$ cat config.mk
export PLATFORM = asap7
export DESIGN_NAME = seq_detect_param
export DESIGN_NICKNAME = d
export VERILOG_FILES = /design/src/rtl/seq_detect_pkg.sv /design/src/rtl/seq_hist_cmp.sv /design/src/rtl/seq_detect_param.sv
export SDC_FILE = /design/constraint.sdc
export NUM_CORES = 1
export LEC_CHECK = 0
export ABC_AREA = 1
export BUFFER_PORTS_ARGS = -buffer_cell BUFx2_ASAP7_75t_R
export CAP_MARGIN = 20
export CORE_MARGIN = 1.2
export CORE_UTILIZATION = 35
export CORNER = BC
export CTS_CLUSTER_SIZE = 24
export DETAILED_ROUTE_END_ITERATION = 10
export HOLD_SLACK_MARGIN = 6.0
export PLACE_DENSITY_LB_ADDON = 0.3
export SLEW_MARGIN = 20
export SYNTH_ARGS = -nofsm -noshare
export SYNTH_HDL_FRONTEND = slang
export SYNTH_HIERARCHICAL = 1
export SYNTH_MINIMUM_KEEP_SIZE = 0
export SYNTH_SLANG_ARGS = --single-unit
$ cat constraint.sdc
# times in ps, capacitances in fF
create_clock -name clk -period 840 [get_ports clk]
set_clock_uncertainty 15 [all_clocks]
set_input_delay 252 -clock clk [delete_from_list [all_inputs] [get_ports clk]]
set_output_delay 252 -clock clk [all_outputs]
set_load 5 [all_outputs]
$ cat src/rtl/seq_detect_pkg.sv
// Shared state encodings and default parameter values for the
// parameterised sequence detector.
package seq_detect_pkg;

   typedef enum logic [1:0] {
      RUN  = 2'b00,
      HIT  = 2'b01,
      LOAD = 2'b10
   } state_t;

   localparam int         DEF_SYM_W     = 3;
   localparam int         DEF_SEQ_LEN   = 4;
   localparam int         DEF_CNT_W     = 8;
   localparam logic [11:0] DEF_RESET_PAT = 12'o0703;

endpackage

$ cat src/rtl/seq_hist_cmp.sv
// Symbol history, saturating fill count and window-vs-pattern compare.
// The oldest symbol is never needed again once shifted, so only SEQ_LEN-1 are kept.
module seq_hist_cmp
   import seq_detect_pkg::*;
#(
   parameter int SYM_W   = DEF_SYM_W,
   parameter int SEQ_LEN = DEF_SEQ_LEN
) (
   input  logic                     clk,
   input  logic                     clear,
   input  logic                     i_shift,
   input  logic                     i_clr_fill,
   input  logic [SYM_W-1:0]         i_sym,
   input  logic [SYM_W*SEQ_LEN-1:0] i_pat,
   output logic                     o_cmp
);

   localparam int HW     = SYM_W * (SEQ_LEN - 1);
   localparam int FILL_W = $clog2(SEQ_LEN + 1);

   logic [HW-1:0]            r_hist;
   logic [FILL_W-1:0]        r_fill;
   logic [SYM_W*SEQ_LEN-1:0] w_window;

   // Newest symbol sits in the least-significant slot, matching the pattern layout.
   assign w_window = {r_hist, i_sym};
   assign o_cmp    = (r_fill >= FILL_W'(SEQ_LEN - 1)) && (w_window == i_pat);

   always_ff @(posedge clk) begin
      if (!clear) begin
         r_hist <= '0;
         r_fill <= '0;
      end else begin
         if (i_shift)
            r_hist <= w_window[HW-1:0];
         if (i_clr_fill)
            r_fill <= '0;
         else if (i_shift && (r_fill != FILL_W'(SEQ_LEN)))
            r_fill <= r_fill + 1'b1;
      end
   end

endmodule

$ cat src/rtl/seq_detect_param.sv
// Programmable sequence detector: FSM, loadable pattern, saturating hit counter.
// Match is registered into the HIT state, so out is a pure Moore output.
module seq_detect_param
   import seq_detect_pkg::*;
#(
   parameter int                         SYM_W     = DEF_SYM_W,
   parameter int                         SEQ_LEN   = DEF_SEQ_LEN,
   parameter int                         CNT_W     = DEF_CNT_W,
   parameter logic [SYM_W*SEQ_LEN-1:0]   RESET_PAT = DEF_RESET_PAT
) (
   input  logic             clk,
   input  logic             clear,
   input  logic [SYM_W-1:0] in,
   input  logic             in_valid,
   input  logic             overlap,
   input  logic             load,
   input  logic [SYM_W-1:0] load_sym,
   output logic             out,
   output logic [1:0]       state,
   output logic [CNT_W-1:0] hit_cnt
);

   localparam int PTR_W = (SEQ_LEN > 2) ? $clog2(SEQ_LEN) : 1;

   state_t                   r_state;
   state_t                   w_state_nxt;
   logic [SYM_W*SEQ_LEN-1:0] r_pat;
   logic [SYM_W*SEQ_LEN-1:0] w_pat_nxt;
   logic [PTR_W-1:0]         r_ptr;
   logic [PTR_W-1:0]         w_ptr_nxt;
   logic [PTR_W-1:0]         w_wr_idx;
   logic [CNT_W-1:0]         r_cnt;
   logic                     w_wr_en;
   logic                     w_clr_fill;
   logic                     w_accept;
   logic                     w_cmp;
   logic                     w_match;

   assign w_accept = in_valid && !load && (r_state != LOAD);
   assign w_match  = w_accept && w_cmp;

   seq_hist_cmp #(
      .SYM_W   (SYM_W),
      .SEQ_LEN (SEQ_LEN)
   ) u_hist (
      .clk        (clk),
      .clear      (clear),
      .i_shift    (w_accept),
      .i_clr_fill (w_clr_fill),
      .i_sym      (in),
      .i_pat      (r_pat),
      .o_cmp      (w_cmp)
   );

   always_ff @(posedge clk) begin
      if (!clear) begin
         r_state <= RUN;
         r_pat   <= RESET_PAT;
         r_ptr   <= '0;
         r_cnt   <= '0;
      end else begin
         r_state <= w_state_nxt;
         r_pat   <= w_pat_nxt;
         r_ptr   <= w_ptr_nxt;
         if (w_match && (r_cnt != '1))
            r_cnt <= r_cnt + 1'b1;
      end
   end

   always_comb begin
      w_state_nxt = r_state;
      w_ptr_nxt   = r_ptr;
      w_wr_en     = 1'b0;
      w_wr_idx    = '0;
      w_clr_fill  = 1'b0;
      case (r_state)
         RUN, HIT: begin
            if (load) begin
               w_wr_en     = 1'b1;
               w_ptr_nxt   = PTR_W'(1);
               w_clr_fill  = 1'b1;
               w_state_nxt = LOAD;
            end else if (w_match) begin
               w_clr_fill  = !overlap;
               w_state_nxt = HIT;
            end else begin
               w_state_nxt = RUN;
            end
         end
         LOAD: begin
            if (load) begin
               w_wr_en  = 1'b1;
               w_wr_idx = r_ptr;
               if (r_ptr == PTR_W'(SEQ_LEN - 1)) begin
                  w_ptr_nxt   = '0;
                  w_clr_fill  = 1'b1;
                  w_state_nxt = RUN;
               end else begin
                  w_ptr_nxt = r_ptr + 1'b1;
               end
            end
         end
         default: w_state_nxt = RUN;
      endcase
   end

   // Slot 0 is the first expected symbol and lives in the most-significant slot.
   always_comb begin
      w_pat_nxt = r_pat;
      for (int i = 0; i < SEQ_LEN; i++) begin
         if (w_wr_en && (w_wr_idx == PTR_W'(i)))
            w_pat_nxt[(SEQ_LEN-1-i)*SYM_W +: SYM_W] = load_sym;
      end
   end

   assign out     = (r_state == HIT);
   assign state   = r_state;
   assign hit_cnt = r_cnt;

endmodule

### Word-level counts from Yosys, hierarchy flattened

Index checks and enable logic that the tools add are counted.
W data, S select, Z words.

* register bits: 36
* bits in latches: 0
* memory bits (writable): 0
* bits in read-only memories: 0
* input port bits: 11
* output and inout port bits: 11
* memories: 0

* add/subtract/negate cells: 3
* $mul: 0
* divide/modulo/power cells: 0
* magnitude comparators: 1
* eq/ne operators: 13
* shift operators: 0
* multiplexer cells: 18
* bitwise gates (word level): 1
* reduce and logical (&&, ||, !) cells: 20

Operators with widths (count)
* $mux W2: 8
* $eq A12 B12 Y1: 1
* $logic_and A1 B1 Y1: 10
* $add A8 B1 Y8 const B: 1
* $eq A2 B2 Y1 const B: 4
* $ne A2 B2 Y1 const B: 4
* $ne A8 B8 Y1 const B: 1
* $pmux W2 S2: 2
* $mux W1: 7
* $eq A2 B1 Y1 const B: 2
* $logic_not A2 Y1: 2
* $reduce_or A2 Y1: 2
* $add A3 B1 Y3 const B: 1
* $ge A3 B2 Y1 const B: 1
* $ne A3 B3 Y1 const B: 1
* $reduce_and A3 Y1: 1
* $reduce_or A3 Y1: 1
* $add A2 B1 Y2 const B: 1
* $logic_not A1 Y1: 2
* $pmux W1 S2: 1
* $reduce_and A2 Y1: 1
* $reduce_bool A2 Y1: 1
* $not A1 Y1: 1

### Depth between registers and ports, before layout

Gate-level depths: netlist of the first run.

* depth after elaboration: 8
* depth in mapped cells: 16
* depth with buffers taken out: 15

### By module

Netlist of the first run, hierarchy kept.

Modules (own cells, without submodules)
* seq_detect_param: times used 1, cells each 150, area each 18.473 µm², seq. area each 6.998 µm²
* seq_hist_cmp: times used 1, cells each 78, area each 10.848 µm², seq. area each 3.499 µm²

### Worst setup path before layout of the first run

No wires, ideal clock.

* kind: input to register
* from: input port in[1]
* to: register u_hist.r_fill[2]
* library setup time: 15.2 ps
* arrival: 432.9 ps
* required time: 809.8 ps
* slack: 376.9 ps
* stages on the path: 15
* path buffers: 1
* cell sequence: INVx2 NOR2x1 NOR2x1 NAND2x1 NOR2x1 NAND2x1 NOR2x1 AND3x1 BUFx2 NAND2x1 OA21x2 NAND2x1 OR2x2 INVx1 AND3x2

* cells in the longest elaborated chain, start to end: 7

Ends and longest elaborated chain
* from (decl): line seq_detect_param.sv:13 `input logic [SYM_W-1:0] in,`
* $eq A12 B12 Y1: line seq_hist_cmp.sv:27 `assign o_cmp = (r_fill >= FILL_W'(SEQ_LEN - 1)) && (w_window == i_pat);`
* $logic_and A1 B1 Y1: line seq_hist_cmp.sv:27
* named net w_cmp: line seq_detect_param.sv:36 `logic w_cmp;`
* $logic_and A1 B1 Y1: line seq_detect_param.sv:40 `assign w_match = w_accept && w_cmp;`
* $mux W1: line seq_detect_param.sv:83 `end else if (w_match) begin`
* $mux W1: line seq_detect_param.sv:78 `if (load) begin`
* $pmux W1 S2: line seq_detect_param.sv:76 `case (r_state)`
* named net w_clr_fill: line seq_detect_param.sv:34 `logic w_clr_fill;`
* $reduce_or A2 Y1 (no source line)
* to (signal assigned): line seq_hist_cmp.sv:39 `r_fill <= r_fill + 1'b1;`
* to (decl): line seq_hist_cmp.sv:22 `logic [FILL_W-1:0] r_fill;`

The timed path passes the listed nets, and every way through them passes these cells.
A chain may end at the register's enable or synchronous reset.

### Worst setup path in the final report of the first run

Ends and elaborated chain as after synthesis.

==> results of run 1 <==
[per-stage QoR]
stage	total power, mW	utilization, %
after floorplan	0.0899	-
after global placement	0.0919	39.5
after detailed placement	0.0919	39.5
after CTS	0.140	40.7
after global routing	0.143	40.7
final	0.139	40.7
[area by class of cell]
cell class / count / area, um2 / share of cell area, %
clock buffer: 8 / 0.948 / 2.88
inverter: 39 / 1.92 / 5.85
multi-input combinational: 147 / 16.1 / 48.8
sequential: 36 / 10.5 / 31.9
tap: 66 / 1.92 / 5.85
timing repair buffer: 21 / 1.53 / 4.65
[worst max-delay path: cells and delay by family]
family	cells	cell delay (ps)
simple gates	11	156
buf+inv	3	29
compound gates	1	21
[power groups by stage]
stage	Combinational, mW	Sequential (mW)	Clock, mW
after floorplan	0.0175	0.0724	0
after global placement	0.0192	0.0727	0
after detailed placement	0.0191	0.0727	0
after CTS	0.0192	0.0701	0.0506
after global routing	0.0201	0.0704	0.0525
final	0.0191	0.0701	0.0499
[cells by family (layout without fill, tap and decap cells)]
| kind of cell | Yosys count | count (layout) | share of synthesized area [%] |
|---|---|---|---|
| buffers and inverters | 45 | 68 | 9.40 |
| flip-flops | 36 | 36 | 35.8 |
| AO/OA/AOI/OAI | 67 | 67 | 25.8 |
| AND/OR/NAND/NOR | 70 | 70 | 23.5 |
| XOR/XNOR | 10 | 10 | 5.47 |
[flip-flops by register name, summed over array words and instances (netlist names)]
register,flops
r_pat,12
u_hist/r_hist,9
hit_cnt,8
u_hist/r_fill,3
r_ptr,2
state,2
[cell usage in the layout (no fill, tap or decap), types with 3 or more instances in the layout]
cell      Yosys  final
DFFHQNx1     36     36
AND2x2        3      3
INVx2         3      3
AND3x1        3      3
BUFx2         3     26
OAI21x1      15     15
XNOR2x2       4      4
AO21x1       14     14
NOR2x1       22     22
NAND2x2       4      4
NAND2x1      26     26
INVx1        34     34
OA21x2        9      9
AOI211x1      5      5
AOI21x1      21     21
OA211x2       3      3
XOR2x2        6      6
[how the worst min path moves through the flow]
stage	endpoint	from	cells past startpoint
6_report	r_pat[0]	r_pat[0]	1
3_5_place_dp	r_pat[0]	r_pat[0]	1
4_1_cts	r_pat[0]	r_pat[0]	1
5_1_grt	r_pat[0]	r_pat[0]	1
2_1_floorplan	r_pat[0]	r_pat[0]	1
3_3_place_gp	r_pat[0]	r_pat[0]	1
[metal layers]
metal  share of wire (%)  GRT usage [%]  vias to the layer above
M1                     -              -                      771
M2                    46           10.5                      985
M3                    46           8.90                       55
M4                   4.7           1.83                       21
M5                   3.9           1.56                        0
M6                     0              0                        0
M7                     0              0                        -
==> impl_metrics.tcl, run 1 <==
set metrics [dict create \
    grt_max_degree 16 \
    reg2reg_depth 15 \
    setup_violations 0 \
    reg2reg_to "u_hist/r_fill[2]" \
    synthFlopType "DFFHQNx1" \
    min_path_type "flip-flop to flip-flop" \
    cp-endpoint "u_hist/r_fill[2]" \
    rsz0062_at_grt "no" \
    drc_errors 0 \
    dp_cells 309 \
    critical_path_required_ps 856 \
    fp.dieW_um 11.6 \
    cts-resized-gates 0 \
    fmax_ghz 2.25 \
    cts_max_level 2 \
    async_reset_ff_share_pct 0 \
    drtPass1Iterations 2 \
    startpoint_type "primary input" \
    max_stage_delay_ps 31 \
    synth-seq-area-share_pct 35.8 \
    clk_path_buf_depth 2 \
    post-route-min-period_ps 444 \
    worst_pin_slew_ps 116 \
    p_comb_share_pct 13.7 \
    fp.dieH_um 11.6 \
    m4_length_um 23 \
    portBuffers 21 \
    netSwitchingFraction_pct 26.3 \
    path_cells "BUFx2 > INVx2 > NOR2x1 > NOR2x1 > NAND2x1 > NOR2x1 > NAND2x1 > NOR2x1 > AND3x1 > NAND2x1 > OA21x2 > NAND2x1 > OR2x2 > INVx1 > AND3x2" \
    slew_headroom_pct 63.7 \
    via_per_inst 5.78 \
    rows 33 \
    reg2reg_slack_ps 564 \
    arrival_ps 460 \
    p_seq_share_pct 50.4 \
    yosysMostFrequentCell "DFFHQNx1" \
    stdcell_count 317 \
    m3_length_um 221 \
    cts_setup_buffers 0 \
    gp_congestion 0.564 \
    setup_tns_ps 0 \
    finalCritPeriodShare_pct 52.9 \
    drt-initial-drc-count 61 \
    leakage_nw 18.6 \
    stdcell_area_um2 32.9 \
    ys_seq_elements 36 \
    grt.overflow.total 0 \
    synth.cell_area_um2 29.3 \
    final_antenna_net_count 0 \
    syn_avg_cell_area_um2 0.129 \
    yosys.area.top_type "DFFHQNx1" \
    numCtsBuffers 5 \
    grt_pass1_vias 1798 \
    cp_max_fo 6 \
    die_area_um2 133 \
    max-cap-violations 0 \
    r2r_start "r_pat[1]" \
    cp_slowest_cell "AND3x1" \
    wl_m2_um 221 \
    power_frac_clock_pct 35.9 \
    synth_area_leaders "DFFHQNx1 36%, AOI21x1 8.4%, NAND2x1 7.8%, NOR2x1 6.6%, OAI21x1 6.0%" \
    switchingPower_uw 36.6 \
    status "complete, no violations" \
    cts_tree "built" \
    critPathKind "primary input to flip-flop" \
    dpl-instance-area_um2 31.9 \
    ctsHoldBuffers 0 \
    hold_slack_ps 20.5 \
    clk_latency_ps 39 \
    dp_slack_ps 351 \
    synth_warnings 33 \
    cts-root-buf "BUFx2" \
    antenna_cells 0 \
    drt-total-wl_um 485 \
    io-pin-count 22 \
    maxSlewViolCount 0 \
    numClockSinks 36 \
    num_vias 1832 \
    core-area_um2 80.8 \
    synth_cell_types 29 \
    drive_above_1_share_pct 27.5 \
    fin_ws_ps 396 \
    syn_to_final_growth_pct 12.2 \
    internal_power_uw 103 \
    num-fill-cells 435 \
    p_per_area_nw_per_um2 4230 \
    grtUsageTotal_pct 4.66 \
    crit_path_end_kind "flip-flop" \
    fin_nets 261 \
    synth_fp_nets 239 \
    yosysTopAreaCellShare_pct 35.8 \
    synth_cells 228 \
    path_clk_slew_ps 24 \
    hold_viol 0 \
    peakVddDrop_mv 1.40 \
    grt_first_pass_wirelength_um 814 \
    start_util_pct 36.3 \
    wl_per_cell_um 1.53 \
    ys_top_cells_by_count "36 x DFFHQNx1, 34 x INVx1, 26 x NAND2x1" \
    cp-startpoint "in[1]" \
    dp_hpwl_um 376 \
]
Note: power is estimated with default switching activity, not from simulation.
==> run 2: changes to the inputs <==
--- a/config.mk
+++ b/config.mk
@@ -5,7 +5,7 @@
 export SDC_FILE = /design/constraint.sdc
 export NUM_CORES = 1
 export LEC_CHECK = 0
-export ABC_AREA = 1
+export ABC_AREA = 0
 export BUFFER_PORTS_ARGS = -buffer_cell BUFx2_ASAP7_75t_R
 export CAP_MARGIN = 20
 export CORE_MARGIN = 1.2
==> constraint.sdc (replaced) <==
# times in ps, capacitances in fF
create_clock -name clk -period 420 [get_ports clk]
set_clock_uncertainty 15 [all_clocks]
set_input_delay 126 -clock clk [delete_from_list [all_inputs] [get_ports clk]]
set_output_delay 126 -clock clk [all_outputs]
set_load 5 [all_outputs]
==> run 2 against run 1 <==
Global-route usage rose by 0.080 points; cell count decreased by 5.7%; via count shrank 0.55%; register-to-register slack got worse by 410 ps; design area shrank 6.0%; critical path depth fell by 4; sequential share of layout area up 2.0 points; routed wire length down 4.9%; total power grew 76%.
==> impl_metrics.tcl, run 2 <==
set metrics [dict create \
    grt.overflow.total 0 \
    m4_length_um 26 \
    synthFlopType "DFFHQNx1" \
    wl_per_cell_um 1.54 \
    reg2reg_slack_ps 158 \
    num_vias 1822 \
    synth_fp_nets 226 \
    syn_avg_cell_area_um2 0.129 \
    ctsHoldBuffers 0 \
    critPathTopFamily "simple AND/OR/NAND/NOR gates" \
    reg2reg_depth 11 \
    synth.cell_area_um2 27.7 \
    grtUsageTotal_pct 4.74 \
    drc_errors 0 \
    grt_first_pass_wirelength_um 790 \
    fp.dieW_um 11.3 \
    setup_tns_ps 0 \
    startpoint_type "primary input" \
    rsz0062_at_grt "no" \
    peakVddDrop_mv 1.60 \
    yosysMostFrequentCell "DFFHQNx1" \
    ys_top_cells_by_count "36 x DFFHQNx1, 34 x INVx1, 21 x NAND2x1, 21 x OA211x2" \
    cts-root-buf "BUFx2" \
    drtPass1Iterations 3 \
    cts_tree "built" \
    synth_cells 215 \
    fp.dieH_um 11.3 \
    yosys.area.top_type "DFFHQNx1" \
    path_cells "BUFx2 > XNOR2x1 > AND4x1 > AND4x2 > INVx1 > OR3x1 > AND2x2 > OAI21x1 > INVx1 > AND2x2 > OA21x2" \
    max-cap-violations 0 \
    grt_pass1_vias 1738 \
    dp_hpwl_um 338 \
    gp_congestion 0.535 \
    synth_area_leaders "DFFHQNx1 38%, OA211x2 8.8%, NAND2x1 6.6%, INVx1 5.4%, XOR2x1 4.4%" \
    min_to "r_pat[7]" \
    cp_num_buf_inv 3 \
    start_util_pct 36.2 \
    post-route-min-period_ps 304 \
    m3_length_um 203 \
    synth-seq-area-share_pct 37.9 \
    fin_nets 245 \
    cp_slowest_cell "AND4x2" \
    portBuffers 21 \
    leakage_nw 19.1 \
    maxSlewViolCount 0 \
    power_uw 244 \
    worst_pin_slew_ps 78.2 \
    min_from "r_pat[7]" \
    min_path_cells 2 \
    num-fill-cells 390 \
    cts_setup_buffers 0 \
    arrival_ps 326 \
    path_clk_slew_ps 25 \
    setup_violations 0 \
    yosysTopAreaCellShare_pct 37.9 \
    layout_common_cells "36 x DFFHQNx1, 34 x INVx1, 26 x BUFx2" \
    antenna_cells 0 \
    hold_viol 0 \
    core-area_um2 76.5 \
    fmax_ghz 3.28 \
    ys_seq_elements 36 \
    reg2reg_to "u_hist/r_fill[0]" \
    dp_cells 291 \
    via_per_inst 6.09 \
    cp_max_fo 10 \
    numClockSinks 36 \
    critical_path_required_ps 441 \
    stdcell_count 299 \
    max_stage_delay_ps 38 \
    numCtsBuffers 5 \
    r2r_start "r_pat[8]" \
    wl_m2_um 210 \
    die_area_um2 128 \
    cts_max_level 2 \
    p_per_area_nw_per_um2 7900 \
    drt-initial-drc-count 37 \
    clk_path_buf_depth 2 \
    clk_latency_ps 39 \
    cts-resized-gates 0 \
    largest_reg_flops 12 \
    synth_cell_types 32 \
    async_reset_ff_share_pct 0 \
    grt_max_degree 29 \
    mostFrequentLayoutCell "DFFHQNx1" \
    hold_slack_ps 33.5 \
    rows 32 \
    crit_path_end_kind "flip-flop" \
    slew_headroom_pct 75.6 \
    drt-total-wl_um 461 \
    finalCritPeriodShare_pct 72.5 \
    status "complete, no violations" \
    critPathKind "primary input to flip-flop" \
    drive_above_1_share_pct 36.6 \
    top_register "r_pat" \
    final_antenna_net_count 0 \
    syn_to_final_growth_pct 11.5 \
    synth_warnings 33 \
    io-pin-count 22 \
    min_path_type "flip-flop to flip-flop" \
]
## run 2: cell count changes after synthesis, sizes merged, moves of 7 or more
cell   change
AOI21     -20
OAI21     -13
NOR2      -18
AND3       +7
NAND2      -9
OA211     +18
## run 2: where the power goes
part	internal [mW]	switching [mW]	leakage, nW
clock network	0.0288	0.0451	0.440
logic	0.0158	0.0152	13.0
registers	0.134	0.00571	5.69
## run 2: worst min-delay path, cell delays in order (launching register included)
cell and delay, ps:
DFFHQNx1 41, NAND2x1 7, AO21x1 14
## run 2: cell families (layout without fill, tap and decap cells)
family,count (synthesis),count (layout),share of synthesized area (%)
flip-flops,36,36,37.9
AO/OA/AOI/OAI,46,46,20.3
XOR/XNOR,12,12,7.36
AND/OR/NAND/NOR,73,73,24.4
buffers and inverters,48,68,10.0
## run 2: cell type report
type	count	area, um2	share of cell area, %
clock buffers	7	0.598	1.93
clock inverters	1	0.0729	0.236
inverters	39	1.90	6.13
flip-flops and latches	36	10.5	34.0
well taps	64	1.87	6.04
repair buffers	21	1.53	4.95
multi-input cells	131	14.4	46.7
## run 2: per-layer routing
metal | part of all wire (%) | global-route usage, % | vias to the layer above
M1 | - | - | 751
M2 | 46 | 11.2 | 982
M3 | 44 | 8.65 | 73
M4 | 5.6 | 1.51 | 16
M5 | 4.3 | 1.86 | 0
M6 | 0 | 0 | 0
M7 | 0 | 0 | -
## run 2: worst max-delay path by stage
stage	depth (start not counted)	slack (ps)	from	to
3_3_place_gp	11	76	in[2]	u_hist/r_fill[0]
5_1_grt	11	112	in[2]	u_hist/r_fill[0]
2_1_floorplan	11	99	in[2]	u_hist/r_fill[0]
4_1_cts	11	118	in[2]	u_hist/r_fill[0]
3_5_place_dp	11	73	in[2]	u_hist/r_fill[0]
6_report	11	116	in[2]	u_hist/r_fill[0]
## run 2: metrics by stage
| step | utilization [%] | worst slack, ps | cell area [um2] |
|---|---|---|---|
| final | 40.4 | 116 | 30.9 |
| after floorplan | - | 99.0 | 27.7 |
| after detailed placement | 39.5 | 73.1 | 30.2 |
| after global placement | 39.5 | 75.7 | 30.2 |
| after global routing | 40.4 | 112 | 30.9 |
| after CTS | 40.4 | 118 | 30.9 |
==> run 3: changes to the inputs <==
--- a/config.mk
+++ b/config.mk
@@ -5,7 +5,7 @@
 export SDC_FILE = /design/constraint.sdc
 export NUM_CORES = 1
 export LEC_CHECK = 0
-export ABC_AREA = 0
+export ABC_AREA = 1
 export BUFFER_PORTS_ARGS = -buffer_cell BUFx2_ASAP7_75t_R
 export CAP_MARGIN = 20
 export CORE_MARGIN = 1.2
==> constraint.sdc (replaced) <==
# times in ps, capacitances in fF
create_clock -name clk -period 300 [get_ports clk]
set_clock_uncertainty 15 [all_clocks]
set_input_delay 90 -clock clk [delete_from_list [all_inputs] [get_ports clk]]
set_output_delay 90 -clock clk [all_outputs]
set_load 5 [all_outputs]
==> run 3 against run 2 <==
Sequential power is 41% higher; clock-buffer cell count stayed put; largest power group unchanged; flip-flop and latch count stayed put; routed wire length is 6.5% higher; sequential share of layout area is 2.4 points lower; hold slack worse by 13 ps; worst setup slack worse by 69 ps; global-route usage hardly changed; critical path type unchanged; cell count is 8.4% higher; first-iteration DRC count is 16% lower; total power is 46% higher; utilization is 0.71 points higher.
==> impl_metrics.tcl, run 3 (synthesized netlist as in run 1, its figures left out) <==
set metrics [dict create \
    status "complete, no violations" \
    min_to "r_pat[0]" \
    grtUsageTotal_pct 4.78 \
    portBuffers 21 \
    clk_path_buf_depth 2 \
    wl_m2_um 204 \
    dp_slack_ps 1.55 \
    setup_violations 0 \
    maxSlewViolCount 0 \
    fmax_ghz 3.95 \
    reg2reg_to "u_hist/r_fill[2]" \
    critical_path_required_ps 316 \
    min_from "r_pat[0]" \
    wl_per_cell_um 1.52 \
    fin_nets 268 \
    cts-root-buf "BUFx2" \
    post-route-min-period_ps 253 \
    gp_congestion 0.560 \
    drc_errors 0 \
    leakage_nw 19.0 \
    register_area_um2 10.5 \
    numClockSinks 36 \
    fp.dieH_um 11.6 \
    ctsHoldBuffers 0 \
    finalCritPeriodShare_pct 84.3 \
    min_path_cells 1 \
    hold_viol 0 \
    mostFrequentLayoutCell "DFFHQNx1" \
    reg2reg_slack_ps 53 \
    cts_setup_buffers 0 \
    rows 33 \
    numCtsBuffers 5 \
    cp_max_fo 2 \
    clk_latency_ps 40 \
    m4_length_um 28 \
    critPathKind "primary input to flip-flop" \
    p_per_area_nw_per_um2 10800 \
    cts_tree "built" \
    drt-total-wl_um 491 \
    arrival_ps 269 \
    worst_pin_slew_ps 61.7 \
    fin_ws_ps 47.0 \
    syn_to_final_growth_pct 13.3 \
    crit_path_end_kind "flip-flop" \
    core-area_um2 80.8 \
    grt_pass1_vias 1829 \
    grt_first_pass_wirelength_um 821 \
    dp_cells 316 \
    cts-resized-gates 0 \
    drtPass1Iterations 2 \
    r2r_start "r_pat[1]" \
    via_per_inst 5.76 \
    fin_util_pct 41.1 \
    max-cap-violations 0 \
    top_register "r_pat" \
    startpoint_type "primary input" \
    fp.dieW_um 11.6 \
    slew_headroom_pct 80.7 \
    cts_max_level 2 \
    m3_length_um 236 \
    peakVddDrop_mv 2.05 \
    path_clk_slew_ps 25 \
    antenna_cells 0 \
    multi_input_area_um2 16.1 \
    dp_hpwl_um 384 \
    min_path_type "flip-flop to flip-flop" \
    largest_reg_flops 12 \
    setup_tns_ps 0 \
    start_util_pct 36.3 \
    grt.overflow.total 0 \
    reg2reg_depth 15 \
    rsz0062_at_grt "no" \
    drt-initial-drc-count 31 \
    grt_max_degree 16 \
    io-pin-count 22 \
    num_vias 1865 \
    die_area_um2 133 \
    stdcell_count 324 \
    num-fill-cells 436 \
    drive_above_1_share_pct 29.5 \
    final_antenna_net_count 0 \
    layout_common_cells "36 x DFFHQNx1, 34 x INVx1, 26 x NAND2x1, 26 x BUFx2, 22 x NOR2x1" \
]
-- run 3: cell type report --
type	instances	share of cell area [%]
multi-input combinational	147	48.4
clock buffer	7	1.80
inverter	39	5.79
sequential	36	31.6
tap	66	5.79
timing repair buffer	28	6.45
clock inverter	1	0.219
-- run 3: how the worst max path moves through the flow --
stage,from,end,depth (start not counted)
finish,in[1],u_hist/r_fill[2],15
global placement,in[1],u_hist/r_fill[2],15
floorplan,in[1],u_hist/r_fill[2],15
global route,in[1],u_hist/r_fill[2],15
detailed placement,in[1],u_hist/r_fill[2],15
CTS,in[1],u_hist/r_fill[2],15
-- run 3: layer usage --
| layer | vias to the layer above | GRT usage [%] | share of wire [%] |
|---|---|---|---|
| M7 | - | 0 | 0 |
| M6 | 0 | 0 | 0 |
| M5 | 0 | 2.17 | 4.3 |
| M4 | 22 | 1.39 | 5.7 |
| M3 | 62 | 9.51 | 48 |
| M2 | 996 | 10.3 | 42 |
| M1 | 785 | - | - |
-- run 3: power breakdown --
group,internal (mW),switching [mW],total (mW)
registers,0.188,0.00801,0.196
logic,0.0246,0.0303,0.0549
clock network,0.0404,0.0660,0.106
total,0.253,0.104,0.358
-- run 3: per-stage QoR --
stage | power [mW] | hold slack, ps | cell area (um2)
after floorplan | 0.252 | 19.0 | 29.3
after global placement | 0.259 | 20.2 | 32.6
after detailed placement | 0.259 | 20.0 | 32.6
after CTS | 0.360 | 20.7 | 33.2
after global routing | 0.368 | 22.8 | 33.2
final | 0.358 | 20.4 | 33.2
-- run 3: critical path, cell delays in order --
cell     delay (ps)
BUFx2            13
INVx2             7
NOR2x1            8
NOR2x1            8
NAND2x1          11
NOR2x1            9
NAND2x1           9
NOR2x1           11
AND3x1           18
NAND2x1          11
OA21x2           20
NAND2x1           6
OR2x2            17
INVx1             8
AND3x2           20
